$ cat src/rtl/fetch_pkg.sv
// fetch_pkg
//   Shared types and constants for the fetch stage.
//   fetch_state_t : fetch FSM state encoding
//   PC_STEP       : byte distance between consecutive instructions
//   PC_AHEAD      : offset of the PC value seen by an instruction reading R15
//   NOP_INSTR     : instruction word used for a flushed IF/ID register
package fetch_pkg;

  typedef enum logic [1:0] {
    IDLE = 2'd0,
    WAIT = 2'd1,
    HOLD = 2'd2,
    DROP = 2'd3
  } fetch_state_t;

  localparam int unsigned PC_STEP   = 4;
  localparam int unsigned PC_AHEAD  = 8;
  localparam logic [31:0] NOP_INSTR = 32'h0;

endpackage

$ cat src/rtl/fetch_stage_mux2.sv
// Mux2
//   Generic two-input multiplexer.
//   d0_i, d1_i : data inputs (BITS wide)
//   sel_i      : 0 selects d0_i, 1 selects d1_i
//   y_o        : selected data
module Mux2 #(
  parameter int BITS = 32
) (
  input  logic [BITS-1:0] d0_i,
  input  logic [BITS-1:0] d1_i,
  input  logic            sel_i,
  output logic [BITS-1:0] y_o
);

  assign y_o = sel_i ? d1_i : d0_i;

endmodule

$ cat src/rtl/fetch_stage.sv
// fetch_stage
//   Fetch stage of the 32-bit ARM pipeline. Owns the PC, drives a ready-based
//   instruction-memory handshake, applies redirects from execute/writeback
//   and loads the IF/ID register feeding decode.
//   CLK, RESET            : clock, asynchronous active-low reset
//   StallF, StallD, FlushD: hazard-unit controls
//   BranchTakenE/ALUResultE : execute redirect (wins over writeback)
//   PCSrcW/ResultW        : writeback redirect (write to R15)
//   IMemReqF/IMemAddrF    : fetch request and address
//   IMemReadyF/IMemRDataF : memory response
//   InstrD/PCPlus8D/ValidD: IF/ID register outputs
module fetch_stage
  import fetch_pkg::*;
#(
  parameter int              BITS     = 32,
  parameter logic [BITS-1:0] RESET_PC = '0
) (
  input  logic            CLK,
  input  logic            RESET,
  input  logic            StallF,
  input  logic            StallD,
  input  logic            FlushD,
  input  logic            BranchTakenE,
  input  logic [BITS-1:0] ALUResultE,
  input  logic            PCSrcW,
  input  logic [BITS-1:0] ResultW,
  output logic            IMemReqF,
  output logic [BITS-1:0] IMemAddrF,
  input  logic            IMemReadyF,
  input  logic [BITS-1:0] IMemRDataF,
  output logic [BITS-1:0] InstrD,
  output logic [BITS-1:0] PCPlus8D,
  output logic            ValidD
);

  fetch_state_t    state_q, state_d;
  logic [BITS-1:0] pc_q, pc_d;
  logic [BITS-1:0] drop_addr_q, drop_addr_d;
  logic [BITS-1:0] skid_q, skid_d;
  logic [BITS-1:0] instr_q, instr_d;
  logic [BITS-1:0] pcplus8_q, pcplus8_d;
  logic            valid_q, valid_d;

  logic            stall;
  logic            redirect;
  logic [BITS-1:0] pc_plus4;
  logic [BITS-1:0] pc_plus8;
  logic [BITS-1:0] wb_or_seq;
  logic [BITS-1:0] next_pc;

  logic            pc_en;
  logic            drop_en;
  logic            skid_en;
  logic            load;
  logic            load_from_skid;

  assign stall    = StallF | StallD;
  assign redirect = BranchTakenE | PCSrcW;
  // Both sums wrap modulo 2^BITS by width truncation.
  assign pc_plus4 = pc_q + BITS'(PC_STEP);
  assign pc_plus8 = pc_q + BITS'(PC_AHEAD);

  // With no redirect both selects are low and the sequential PC passes through;
  // the second mux lets execute override writeback.
  Mux2 #(.BITS(BITS)) u_mux_wb (
    .d0_i  (pc_plus4),
    .d1_i  (ResultW),
    .sel_i (PCSrcW),
    .y_o   (wb_or_seq)
  );

  Mux2 #(.BITS(BITS)) u_mux_ex (
    .d0_i  (wb_or_seq),
    .d1_i  (ALUResultE),
    .sel_i (BranchTakenE),
    .y_o   (next_pc)
  );

  // In DROP the memory still owns the old address, so it is replayed from its
  // own register while PCF is free to take the redirect target.
  assign IMemReqF  = (state_q == WAIT) || (state_q == DROP);
  assign IMemAddrF = (state_q == DROP) ? drop_addr_q : pc_q;

  always_comb begin
    state_d        = state_q;
    pc_en          = 1'b0;
    drop_en        = 1'b0;
    skid_en        = 1'b0;
    load           = 1'b0;
    load_from_skid = 1'b0;
    case (state_q)
      IDLE: state_d = WAIT;
      WAIT: begin
        if (redirect) begin
          pc_en = 1'b1;
          if (!IMemReadyF) begin
            drop_en = 1'b1;
            state_d = DROP;
          end
        end else if (IMemReadyF) begin
          if (!stall) begin
            pc_en = 1'b1;
            load  = 1'b1;
          end else begin
            skid_en = 1'b1;
            state_d = HOLD;
          end
        end
      end
      HOLD: begin
        if (redirect) begin
          pc_en   = 1'b1;
          state_d = WAIT;
        end else if (!stall) begin
          pc_en          = 1'b1;
          load           = 1'b1;
          load_from_skid = 1'b1;
          state_d        = WAIT;
        end
      end
      DROP: begin
        if (redirect) pc_en = 1'b1;
        if (IMemReadyF) state_d = WAIT;
      end
      default: state_d = IDLE;
    endcase
  end

  always_comb begin
    pc_d        = pc_en   ? next_pc    : pc_q;
    drop_addr_d = drop_en ? pc_q       : drop_addr_q;
    skid_d      = skid_en ? IMemRDataF : skid_q;
    instr_d     = instr_q;
    pcplus8_d   = pcplus8_q;
    valid_d     = valid_q;
    if (FlushD) begin
      instr_d = BITS'(NOP_INSTR);
      valid_d = 1'b0;
    end else if (!StallD) begin
      if (load) begin
        // PCF is not advanced while the word sits in the skid register, so
        // pc_plus8 is still correct for a skid load.
        instr_d   = load_from_skid ? skid_q : IMemRDataF;
        pcplus8_d = pc_plus8;
        valid_d   = 1'b1;
      end else begin
        valid_d = 1'b0;
      end
    end
  end

  always_ff @(posedge CLK or negedge RESET) begin
    if (!RESET) begin
      state_q     <= IDLE;
      pc_q        <= RESET_PC;
      drop_addr_q <= RESET_PC;
      skid_q      <= '0;
      instr_q     <= '0;
      pcplus8_q   <= '0;
      valid_q     <= 1'b0;
    end else begin
      state_q     <= state_d;
      pc_q        <= pc_d;
      drop_addr_q <= drop_addr_d;
      skid_q      <= skid_d;
      instr_q     <= instr_d;
      pcplus8_q   <= pcplus8_d;
      valid_q     <= valid_d;
    end
  end

  assign InstrD   = instr_q;
  assign PCPlus8D = pcplus8_q;
  assign ValidD   = valid_q;

endmodule

$ cat config.mk
export PLATFORM = asap7
export DESIGN_NAME = fetch_stage
export DESIGN_NICKNAME = d
export VERILOG_FILES = /design/src/rtl/fetch_pkg.sv /design/src/rtl/fetch_stage_mux2.sv /design/src/rtl/fetch_stage.sv
export SDC_FILE = /design/constraint.sdc
export NUM_CORES = 1
export LEC_CHECK = 0
export ABC_AREA = 1
export BUFFER_PORTS_ARGS = -buffer_cell BUFx4_ASAP7_75t_R
export CAP_MARGIN = 20
export CORE_AREA = 1.2 1.2 17.4 17.6
export CORNER = TC
export DETAILED_ROUTE_END_ITERATION = 6
export DIE_AREA = 0 0 18.6 18.8
export PLACE_DENSITY = 0.78
export SLEW_MARGIN = 25
export SYNTH_ARGS = -nofsm -noshare
export SYNTH_HDL_FRONTEND = slang
export SYNTH_SLANG_ARGS = --single-unit
$ cat constraint.sdc
# times in ps, capacitances in fF
create_clock -name CLK -period 360 [get_ports CLK]
set_input_delay 36 -clock CLK [delete_from_list [all_inputs] [get_ports CLK]]
set_output_delay 36 -clock CLK [all_outputs]
set_load 1 [all_outputs]
==> flow_metrics.env, run 1 <==
export IMPL_status="finished clean"
export IMPL_clk_latency_ps=85
export IMPL_switching_share_pct=36.3
export IMPL_critPathLaunchType="flop"
export IMPL_post_synth_top_area_cell="DFFASRHQNx1"
export IMPL_max_stage_delay_ps=69
export IMPL_dp_hpwl_um=2350
export IMPL_critPathKind="reg2reg"
export IMPL_port_buffers=201
export IMPL_wl_um=3270
export IMPL_design_die_area_sq_um=350
export IMPL_worstMarginPinSlew_ps=180
export IMPL_fin_setup_tns_ps=0
export IMPL_grt_max_degree=65
export IMPL_final_setup_viol_count=0
export IMPL_cts_tree="done"
export IMPL_core_rowCount=60
export IMPL_cts_sinks=163
export IMPL_ios=202
export IMPL_switching_power_uw=899
export IMPL_final_cells=1673
export IMPL_synthSimpleGateAreaFrac_pct=25.5
export IMPL_grt_pass1_vias=10300
export IMPL_cts_made_buffers=17
export IMPL_rrSetupSlack_ps=9
export IMPL_leakage_nw=135
export IMPL_min_period_over_period_pct=97.5
export IMPL_fin_worst_skew_ps=6.62
export IMPL_synth_comb_area_leader="simple AND/OR/NAND/NOR gates"
export IMPL_cp_end_kind="flop"
export IMPL_grt_usage_pct=11.3
export IMPL_ys_ff_latch=163
export IMPL_cpMostUsedCell="NAND2x1"
export IMPL_ys_warnings_count=1
export IMPL_report_final_slew_viol_count=0
export IMPL_path_buf_inv=2
export IMPL_synthXorXnorAreaFrac_pct=2.08
export IMPL_ctsHtreeMaxLevel=4
export IMPL_drc=0
export IMPL_irDropWorstVdd_mv=7.33
export IMPL_ys_flop_type="DFFASRHQNx1"
export IMPL_worstSetupStartpoint="state_q[1]"
export IMPL_gp_congestion=0.615
export IMPL_final_util_pct=72.5
export IMPL_synth_adder_area_share_pct=0
export IMPL_r2r_end="PCPlus8D[19]"
export IMPL_drive_above_1_share_pct=31.6
export IMPL_fill_cells=1348
export IMPL_netlist_area_sq_um=147
export IMPL_core_sq_um=262
export IMPL_clk_pin_slew_ps=20
export IMPL_fp_dieW_um=18.6
export IMPL_final_nets=1644
export IMPL_reg2reg_depth=8
export IMPL_hold_viol=0
export IMPL_internal_power_mw=1.58
export IMPL_pwr_density_cell_nw_per_um2=13000
export IMPL_firstDrtPassIters=4
export IMPL_cp_required_ps=418
export IMPL_postSynth_asyncResetShare_pct=100
export IMPL_antenna_cells=0
export IMPL_clk_path_buf_depth=2
export IMPL_seqPwrFrac_pct=36.0
export IMPL_fmax_mhz=2850
export IMPL_syn_area_per_cell_sq_um=0.135
export IMPL_syn_inst=1087
export IMPL_area_growth_pct=29.4
export IMPL_grt_overflow_total=0
export IMPL_dp_cells=1528
export IMPL_synth_area_leaders="DFFASRHQNx1 (42%), NOR2x1 (11%), NAND2x1 (10%)"
export IMPL_root_buffer="BUFx4"
export IMPL_ys_types=32
export IMPL_critPathSlowestCell="DFFASRHQNx1"
export IMPL_p_clk_share_pct=19.6
export IMPL_die_h_um=18.8
export IMPL_min_period_ps=351
export IMPL_rsz0062_at_grt="false"
export IMPL_crit_end="PCPlus8D[19]"
export IMPL_num_vias=11100
export IMPL_grt_pass1_wl_um=5160
export IMPL_crit_family="simple AND/OR/NAND/NOR gates"
export IMPL_r2r_start="state_q[1]"
export IMPL_synth_compound_area_share_pct=23.0
export IMPL_cp_cell_sequence="INVx1 > NOR2x2 > NAND2x1 > AND2x2 > NOR3x2 > INVx4 > NAND2x1 > OAI21x1"
export IMPL_antenna_left=0
export IMPL_ys_seq_area_share_pct=42.2
export IMPL_hold_class="in2reg"
export IMPL_cp_num_cells=8
export IMPL_arrival_ps=408
export IMPL_worstHoldStart="ALUResultE[24]"
export IMPL_synth_top_area_share_pct=42.2
export IMPL_max_slew_margin_pct=43.7
export IMPL_path_max_fanout=43
export IMPL_drt_iter0_drc=199
export IMPL_via_per_inst=6.66
export IMPL_wl_per_cell_um=1.96
export IMPL_maxCapViolCount=0
export IMPL_power_frac_comb_pct=44.4
export IMPL_initial_core_util_pct=56.0
layer usage:
layer	GRT usage, %	wire length, um
M7	0	0
M5	2.68	111
M2	26.8	1190
M3	23.0	1600
M6	0	0
M4	3.21	372
logic make-up after synthesis:
kind of cell | after synthesis
other | 1
AO/OA/AOI/OAI | 312
flip-flops | 163
buffers and inverters | 183
AND/OR/NAND/NOR | 409
XOR/XNOR | 19
timing repair:
| action | in CTS | in global routing |
|---|---|---|
| endpoints found under the hold margin | 143 | 11 |
| hold buffers | 99 | 12 |
| setup buffers | 1 | 1 |
| endpoints found under the setup margin | 19 | 20 |
| resized for setup | 1 | 3 |
cells in the mapped netlist (4+ instances only):
master / n
NOR2x1: 185
BUFx6f: 5
NAND3x1: 14
OA21x2: 71
OAI22x1: 4
OR3x1: 5
NAND2x1: 171
BUFx3: 21
AND2x2: 17
AOI22x1: 9
AOI21x1: 33
NOR2x2: 4
DFFASRHQNx1: 163
AO31x2: 4
AO22x1: 27
OAI21x1: 62
BUFx2: 36
INVx1: 116
AND3x1: 7
XOR2x2: 18
AO21x1: 101
how the worst min path moves through the flow:
| stage | endpoint | cells after the start | slack, ps |
|---|---|---|---|
| after floorplan | InstrD[0] | 0 | 15 |
| after global placement | PCPlus8D[12] | 1 | 59 |
| after detailed placement | PCPlus8D[12] | 1 | 60 |
| after CTS | ValidD | 3 | 0.02 |
| after global routing | pc_q[19] | 4 | 0.2 |
| final | pc_q[24] | 4 | 2 |
worst reg2reg max path: cells and delay by family (launching register included):
family / cells / stage delay (ps)
flip-flops: 1 / 69
buffers and inverters: 2 / 77
AND/OR/NAND/NOR: 5 / 165
AO/OA/AOI/OAI: 1 / 13
metrics by stage:
| step | area (sq um) | power, mW | setup WS (ps) | hold slack (ps) |
|---|---|---|---|---|
| floorplan | 154 | 1.63 | 61.9 | 14.8 |
| global placement | 175 | 1.96 | 29.1 | 58.7 |
| detailed placement | 175 | 1.97 | 21.7 | 59.6 |
| CTS | 189 | 2.47 | 12.0 | 0.0195 |
| global route | 190 | 2.56 | 2.68 | 0.229 |
| finish | 190 | 2.47 | 9.15 | 2.47 |
sequential cells by signal, indices dropped and copies added, names as in the netlist:
register	cells
InstrD	32
PCPlus8D	32
drop_addr_q	32
pc_q	32
skid_q	32
state_q	2
ValidD	1
cell type report:
| cell class | instances | area [sq um] | share of cell area [%] |
|---|---|---|---|
| multi-input cells | 740 | 74.2 | 39.1 |
| flip-flops and latches | 163 | 61.8 | 32.6 |
| repair buffers | 336 | 31.5 | 16.6 |
| tie cells | 163 | 7.13 | 3.76 |
| inverters | 119 | 5.28 | 2.78 |
| clock buffers | 20 | 3.92 | 2.07 |
| well taps | 120 | 3.50 | 1.84 |
| clock inverters | 12 | 2.38 | 1.25 |
power by group through the flow:
stage | sequential, mW | clock [mW] | combinational (mW)
6_report | 0.892 | 0.485 | 1.10
3_5_place_dp | 0.903 | 0 | 1.06
2_1_floorplan | 0.873 | 0 | 0.758
3_3_place_gp | 0.899 | 0 | 1.06
4_1_cts | 0.891 | 0.489 | 1.09
5_1_grt | 0.904 | 0.506 | 1.15
placed cells by master (no fill, tap or decap), drive strengths merged, types with 33 or more instances in the layout:
cell type / count
INV: 126
AO21: 101
DFFASRHQN: 163
NOR2: 189
OA21: 71
BUF: 356
NAND2: 171
AOI21: 33
OAI21: 62
TIEHI: 163
(Power assumes the default switching activity.)
==> run 2: changes to the inputs <==
- CELL_PAD_IN_SITES_DETAIL_PLACEMENT: not set -> 1
- CELL_PAD_IN_SITES_GLOBAL_PLACEMENT: not set -> 1
- CORE_AREA: 1.2 1.2 17.4 17.6 -> 1.2 1.2 19.4 19.6
- DIE_AREA: 0 0 18.6 18.8 -> 0 0 20.6 20.8
- PLACE_DENSITY: 0.78 -> not set
- PLACE_DENSITY_LB_ADDON: not set -> 0.1
- SLEW_MARGIN: 25 -> 20
==> flow_metrics.env, run 2 (synthesis gave the netlist of run 1 again) <==
export IMPL_status="finished clean"
export IMPL_cts_tree="done"
export IMPL_cp_required_ps=422
export IMPL_antenna_left=0
export IMPL_ctsHtreeMaxLevel=4
export IMPL_clk_path_buf_depth=2
export IMPL_r2r_end="PCPlus8D[20]"
export IMPL_cp_end_kind="flop"
export IMPL_wl_per_cell_um=2.12
export IMPL_firstDrtPassIters=4
export IMPL_drive_above_1_share_pct=33.2
export IMPL_drc=0
export IMPL_grt_pass1_vias=10800
export IMPL_max_slew_margin_pct=32.0
export IMPL_initial_core_util_pct=44.7
export IMPL_final_common_cell="BUFx4"
export IMPL_clk_pin_slew_ps=16
export IMPL_num_vias=11200
export IMPL_critPathLaunchType="flop"
export IMPL_finalPower_mw=2.49
export IMPL_pwr_density_cell_nw_per_um2=13000
export IMPL_finalWorstSetupSlack_ps=0.411
export IMPL_irDropWorstVdd_mv=3.71
export IMPL_core_sq_um=328
export IMPL_worstMarginPinSlew_ps=218
export IMPL_arrival_ps=421
export IMPL_area_growth_pct=30.8
export IMPL_route_m4_wl_um=272
export IMPL_grt_usage_pct=10.4
export IMPL_hold_viol=0
export IMPL_design_die_area_sq_um=428
export IMPL_via_per_inst=6.54
export IMPL_clk_latency_ps=86
export IMPL_antenna_cells=0
export IMPL_path_max_fanout=54
export IMPL_port_buffers=201
export IMPL_leakage_nw=139
export IMPL_pre_cts_ws_ps=32.7
export IMPL_core_rowCount=67
export IMPL_min_period_ps=360
export IMPL_wl_um=3620
export IMPL_final_nets=1669
export IMPL_drt_iter0_drc=160
export IMPL_fp_dieW_um=20.6
export IMPL_critPathKind="reg2reg"
export IMPL_grt_max_degree=65
export IMPL_die_h_um=20.8
export IMPL_grt_pass1_wl_um=5720
export IMPL_final_cell_mix="BUFx4 (201), NOR2x1 (177), NAND2x1 (169), DFFASRHQNx1 (163), TIEHIx1 (163)"
export IMPL_fin_worst_skew_ps=5.32
export IMPL_report_final_slew_viol_count=0
export IMPL_r2r_start="state_q[1]"
export IMPL_min_period_over_period_pct=99.9
export IMPL_cts_made_buffers=17
export IMPL_crit_end="PCPlus8D[20]"
export IMPL_root_buffer="BUFx4"
export IMPL_gp_congestion=0.594
export IMPL_worstSetupStartpoint="state_q[1]"
export IMPL_final_setup_viol_count=0
export IMPL_ios=202
export IMPL_rrSetupSlack_ps=0.4
export IMPL_cts_sinks=163
export IMPL_reg2reg_depth=8
export IMPL_dp_hpwl_um=2650
export IMPL_grt_overflow_total=0
export IMPL_fmax_mhz=2780
export IMPL_fill_cells=2456
export IMPL_maxCapViolCount=0
export IMPL_m2_length_um=1400
export IMPL_hold_class="in2reg"
export IMPL_rsz0062_at_grt="true"
export IMPL_m3_length_um=1820
-- run 2: worst min path at each step --
stage                           end  cells past startpoint  slack [ps]            from
finish                     pc_q[21]                      4           5  ALUResultE[21]
global route               pc_q[31]                      4         0.3     ResultW[31]
CTS                         pc_q[8]                      4        0.05   ALUResultE[8]
detailed placement  drop_addr_q[25]                      1          56           RESET
global placement    drop_addr_q[25]                      1          55           RESET
floorplan                 InstrD[0]                      0          15           RESET
-- run 2: what timing repair did --
action	CTS	global route
pin swaps	0	1
setup buffers	1	2
endpoints found under the setup margin	30	11
resized for setup	1	11
hold endpoints to repair	139	3
hold buffers	119	4
-- run 2: metrics by stage --
| stage | TNS, ps | std cells | util, % | instance area [sq um] | hold slack, ps |
|---|---|---|---|---|---|
| 3_3_place_gp | 0 | 1552 | 53.7 | 176 | 55.0 |
| 5_1_grt | -7.83 | 1710 | 58.4 | 192 | 0.297 |
| 6_report | 0 | 1710 | 58.4 | 192 | 4.55 |
| 2_1_floorplan | 0 | 1249 | - | 154 | 14.8 |
| 3_5_place_dp | 0 | 1552 | 53.7 | 176 | 55.5 |
| 4_1_cts | 0 | 1702 | 57.9 | 190 | 0.0522 |
-- run 2: layer usage --
metal	track usage [%]	vias up	part of all wire, %
M7	0	-	0
M6	0	0	0
M5	2.74	0	3.5
M4	3.02	132	7.5
M3	21.7	527	50
M2	23.1	6261	39
M1	-	4269	-
-- run 2: report_power, final --
part           internal, mW  switching [mW]  leakage (nW)
sequential            0.736           0.158          27.3
clock                 0.265           0.205          7.28
combinational         0.609           0.515           104
-- run 2: critical path: stages (launching register included) --
cell and delay [ps]:
DFFASRHQNx1 74, INVx2 23, NOR2x2 18, NAND2x1 19, AND2x2 30, NOR3x2 19, BUFx8 38, NOR2x1 36
AOI21x1 19
-- run 2: final cells by class --
cell class                 count  area, sq um  area share, %
timing repair buffer         361         33.9           17.7
multi-input combinational    740         74.6           38.9
tap                          134         3.91           2.04
clock inverter                 6        0.525          0.274
inverter                     119         5.29           2.76
clock buffer                  24         4.55           2.37
sequential                   163         61.8           32.2
tie                          163         7.13           3.72
==> run 3: changes to the inputs <==
- CORE_AREA: 1.2 1.2 19.4 19.6 -> 1.2 1.2 20.3 20.5
- DIE_AREA: 0 0 20.6 20.8 -> 0 0 21.5 21.7
- GPL_ROUTABILITY_DRIVEN: not set -> 0
- SKIP_LAST_GASP: not set -> 1
- clock period: 360 -> 320 ps (I/O delays scaled with it)
==> flow_metrics.env, run 3 (synthesis gave the netlist of run 1 again) <==
export IMPL_status="complete, but fails checks"
export IMPL_violations="setup timing"
export IMPL_worstMarginPinSlew_ps=134
export IMPL_dp_hpwl_um=2820
export IMPL_clk_latency_ps=88
export IMPL_drive_above_1_share_pct=35.6
export IMPL_ctsHtreeMaxLevel=4
export IMPL_fp_dieW_um=21.5
export IMPL_max_stage_delay_ps=63
export IMPL_port_buffers=201
export IMPL_cts_made_buffers=17
export IMPL_wl_per_cell_um=2.26
export IMPL_drt_iter0_drc=146
export IMPL_die_h_um=21.7
export IMPL_core_rowCount=70
export IMPL_path_max_fanout=7
export IMPL_ios=202
export IMPL_finalWorstSetupSlack_ps=-15.4
export IMPL_grt_overflow_total=0
export IMPL_arrival_ps=303
export IMPL_grt_usage_pct=10.0
export IMPL_critPathKind="reg2out"
export IMPL_cp_end_kind="output port"
export IMPL_cp_cell_sequence="BUFx3 > NOR2x2 > BUFx6f > BUFx12f > NOR2x2 > AO21x1 > BUFx4f"
export IMPL_drc=0
export IMPL_irDropWorstVdd_mv=5.14
export IMPL_max_slew_margin_pct=58.0
export IMPL_fin_worst_skew_ps=6.04
export IMPL_min_period_ps=335
export IMPL_core_sq_um=359
export IMPL_fmax_mhz=2980
export IMPL_root_buffer="BUFx4"
export IMPL_grt_pass1_vias=11000
export IMPL_final_common_cell="BUFx4"
export IMPL_final_setup_viol_count=32
export IMPL_cp_required_ps=288
export IMPL_maxCapViolCount=0
export IMPL_leakage_nw=148
export IMPL_via_per_inst=6.54
export IMPL_area_growth_pct=34.8
export IMPL_grt_pass1_wl_um=5980
export IMPL_min_period_over_period_pct=105
export IMPL_dp_cells=1572
export IMPL_design_die_area_sq_um=467
export IMPL_pre_cts_ws_ps=4.83
export IMPL_stdcell_area_sq_um=198
export IMPL_fill_cells=2605
export IMPL_finalPower_mw=2.98
export IMPL_pwr_density_cell_nw_per_um2=15100
export IMPL_cts_tree="done"
export IMPL_initial_core_util_pct=40.8
export IMPL_cts_sinks=163
export IMPL_antenna_cells=0
export IMPL_rsz0062_at_grt="true"
export IMPL_final_nets=1700
export IMPL_wl_um=3950
export IMPL_critPathSlowestCell="DFFASRHQNx1"
export IMPL_clk_path_buf_depth=2
export IMPL_hold_viol=0
export IMPL_num_vias=11400
export IMPL_cpMostUsedCell="NOR2x2"
export IMPL_grt_max_degree=55
export IMPL_clk_pin_slew_ps=20
export IMPL_report_final_slew_viol_count=0
export IMPL_critPathLaunchType="flop"
export IMPL_hold_class="in2async"
export IMPL_placed_area_sq_um=178
export IMPL_final_cells=1749
export IMPL_final_cell_mix="BUFx4 (184), NOR2x1 (175), DFFASRHQNx1 (163), TIEHIx1 (163), NAND2x1 (154)"
export IMPL_firstDrtPassIters=4
export IMPL_antenna_left=0
[run 3: changes by cell type in the layout (fill, tap and decap cells not counted), moves of 6 or more]
cell,before,now
BUFx4f,0,7
NAND2x2,2,17
NAND2x1,169,154
BUFx3,24,34
BUFx6f,9,27
BUFx2,124,130
BUFx4,201,184
[run 3: critical path: cells and delay by family, from the launching register on]
family | cells | cell delay (ps)
AOI/OAI and AO/OA | 1 | 26
and+or+nand+nor | 2 | 26
buffers and inverters | 4 | 94
DFF | 1 | 63
[run 3: path summary, 6_finish.rpt]
check                                end  cells after the start      startpoint  slack (ps)
max in group asynchronous     skid_q[12]                      4           RESET         254
setup / recovery           IMemAddrF[11]                      7      state_q[1]         -15
setup reg to reg            PCPlus8D[26]                      9      state_q[1]         0.2
hold reg to reg             PCPlus8D[14]                      1    PCPlus8D[14]          58
hold / removal              PCPlus8D[20]                      4           RESET           5
min in group CLK                pc_q[10]                      5  ALUResultE[10]           7
[run 3: metrics by stage]
step                util (%)  setup TNS, ps  hold WS [ps]
floorplan                  -              0          10.8
global placement        49.5              0          50.6
detailed placement      49.5              0          52.6
CTS                     53.8           -535          1.87
global route            55.0           -881          2.00
finish                  55.0           -343          5.38
[run 3: layer usage]
metal | share of wire, % | wire length (um) | up-vias | GRT usage, %
M7 | 0 | 0 | - | 0
M6 | 0 | 0 | 0 | 0
M3 | 49 | 1950 | 551 | 20.2
M2 | 40 | 1570 | 6457 | 23.1
M5 | 2.7 | 105 | 0 | 2.51
M1 | - | - | 4333 | -
M4 | 8.1 | 320 | 104 | 3.11
[run 3: what timing repair did]
| item | 4_1_cts | 5_1_grt |
|---|---|---|
| endpoints found under the hold margin | 148 | 0 |
| gates cloned | 2 | 6 |
| setup buffers | 1 | 5 |
| hold buffers | 131 | 0 |
| pin swaps | 0 | 2 |
| setup endpoints to repair | 32 | 58 |
[run 3: power breakdown]
group          total (mW)  internal, mW  switching (mW)
sequential           1.01         0.827           0.181
combinational        1.44         0.784           0.651
clock               0.536         0.290           0.246
[run 3: cell type report]
| type | instances | area [sq um] | area share, % |
|---|---|---|---|
| inverter | 119 | 5.34 | 2.70 |
| clock inverter | 10 | 0.860 | 0.435 |
| clock buffer | 22 | 4.30 | 2.18 |
| tap | 140 | 4.08 | 2.07 |
| sequential | 163 | 61.8 | 31.3 |
| timing repair buffer | 392 | 38.4 | 19.5 |
| tie | 163 | 7.13 | 3.61 |
| multi-input combinational | 740 | 75.6 | 38.3 |
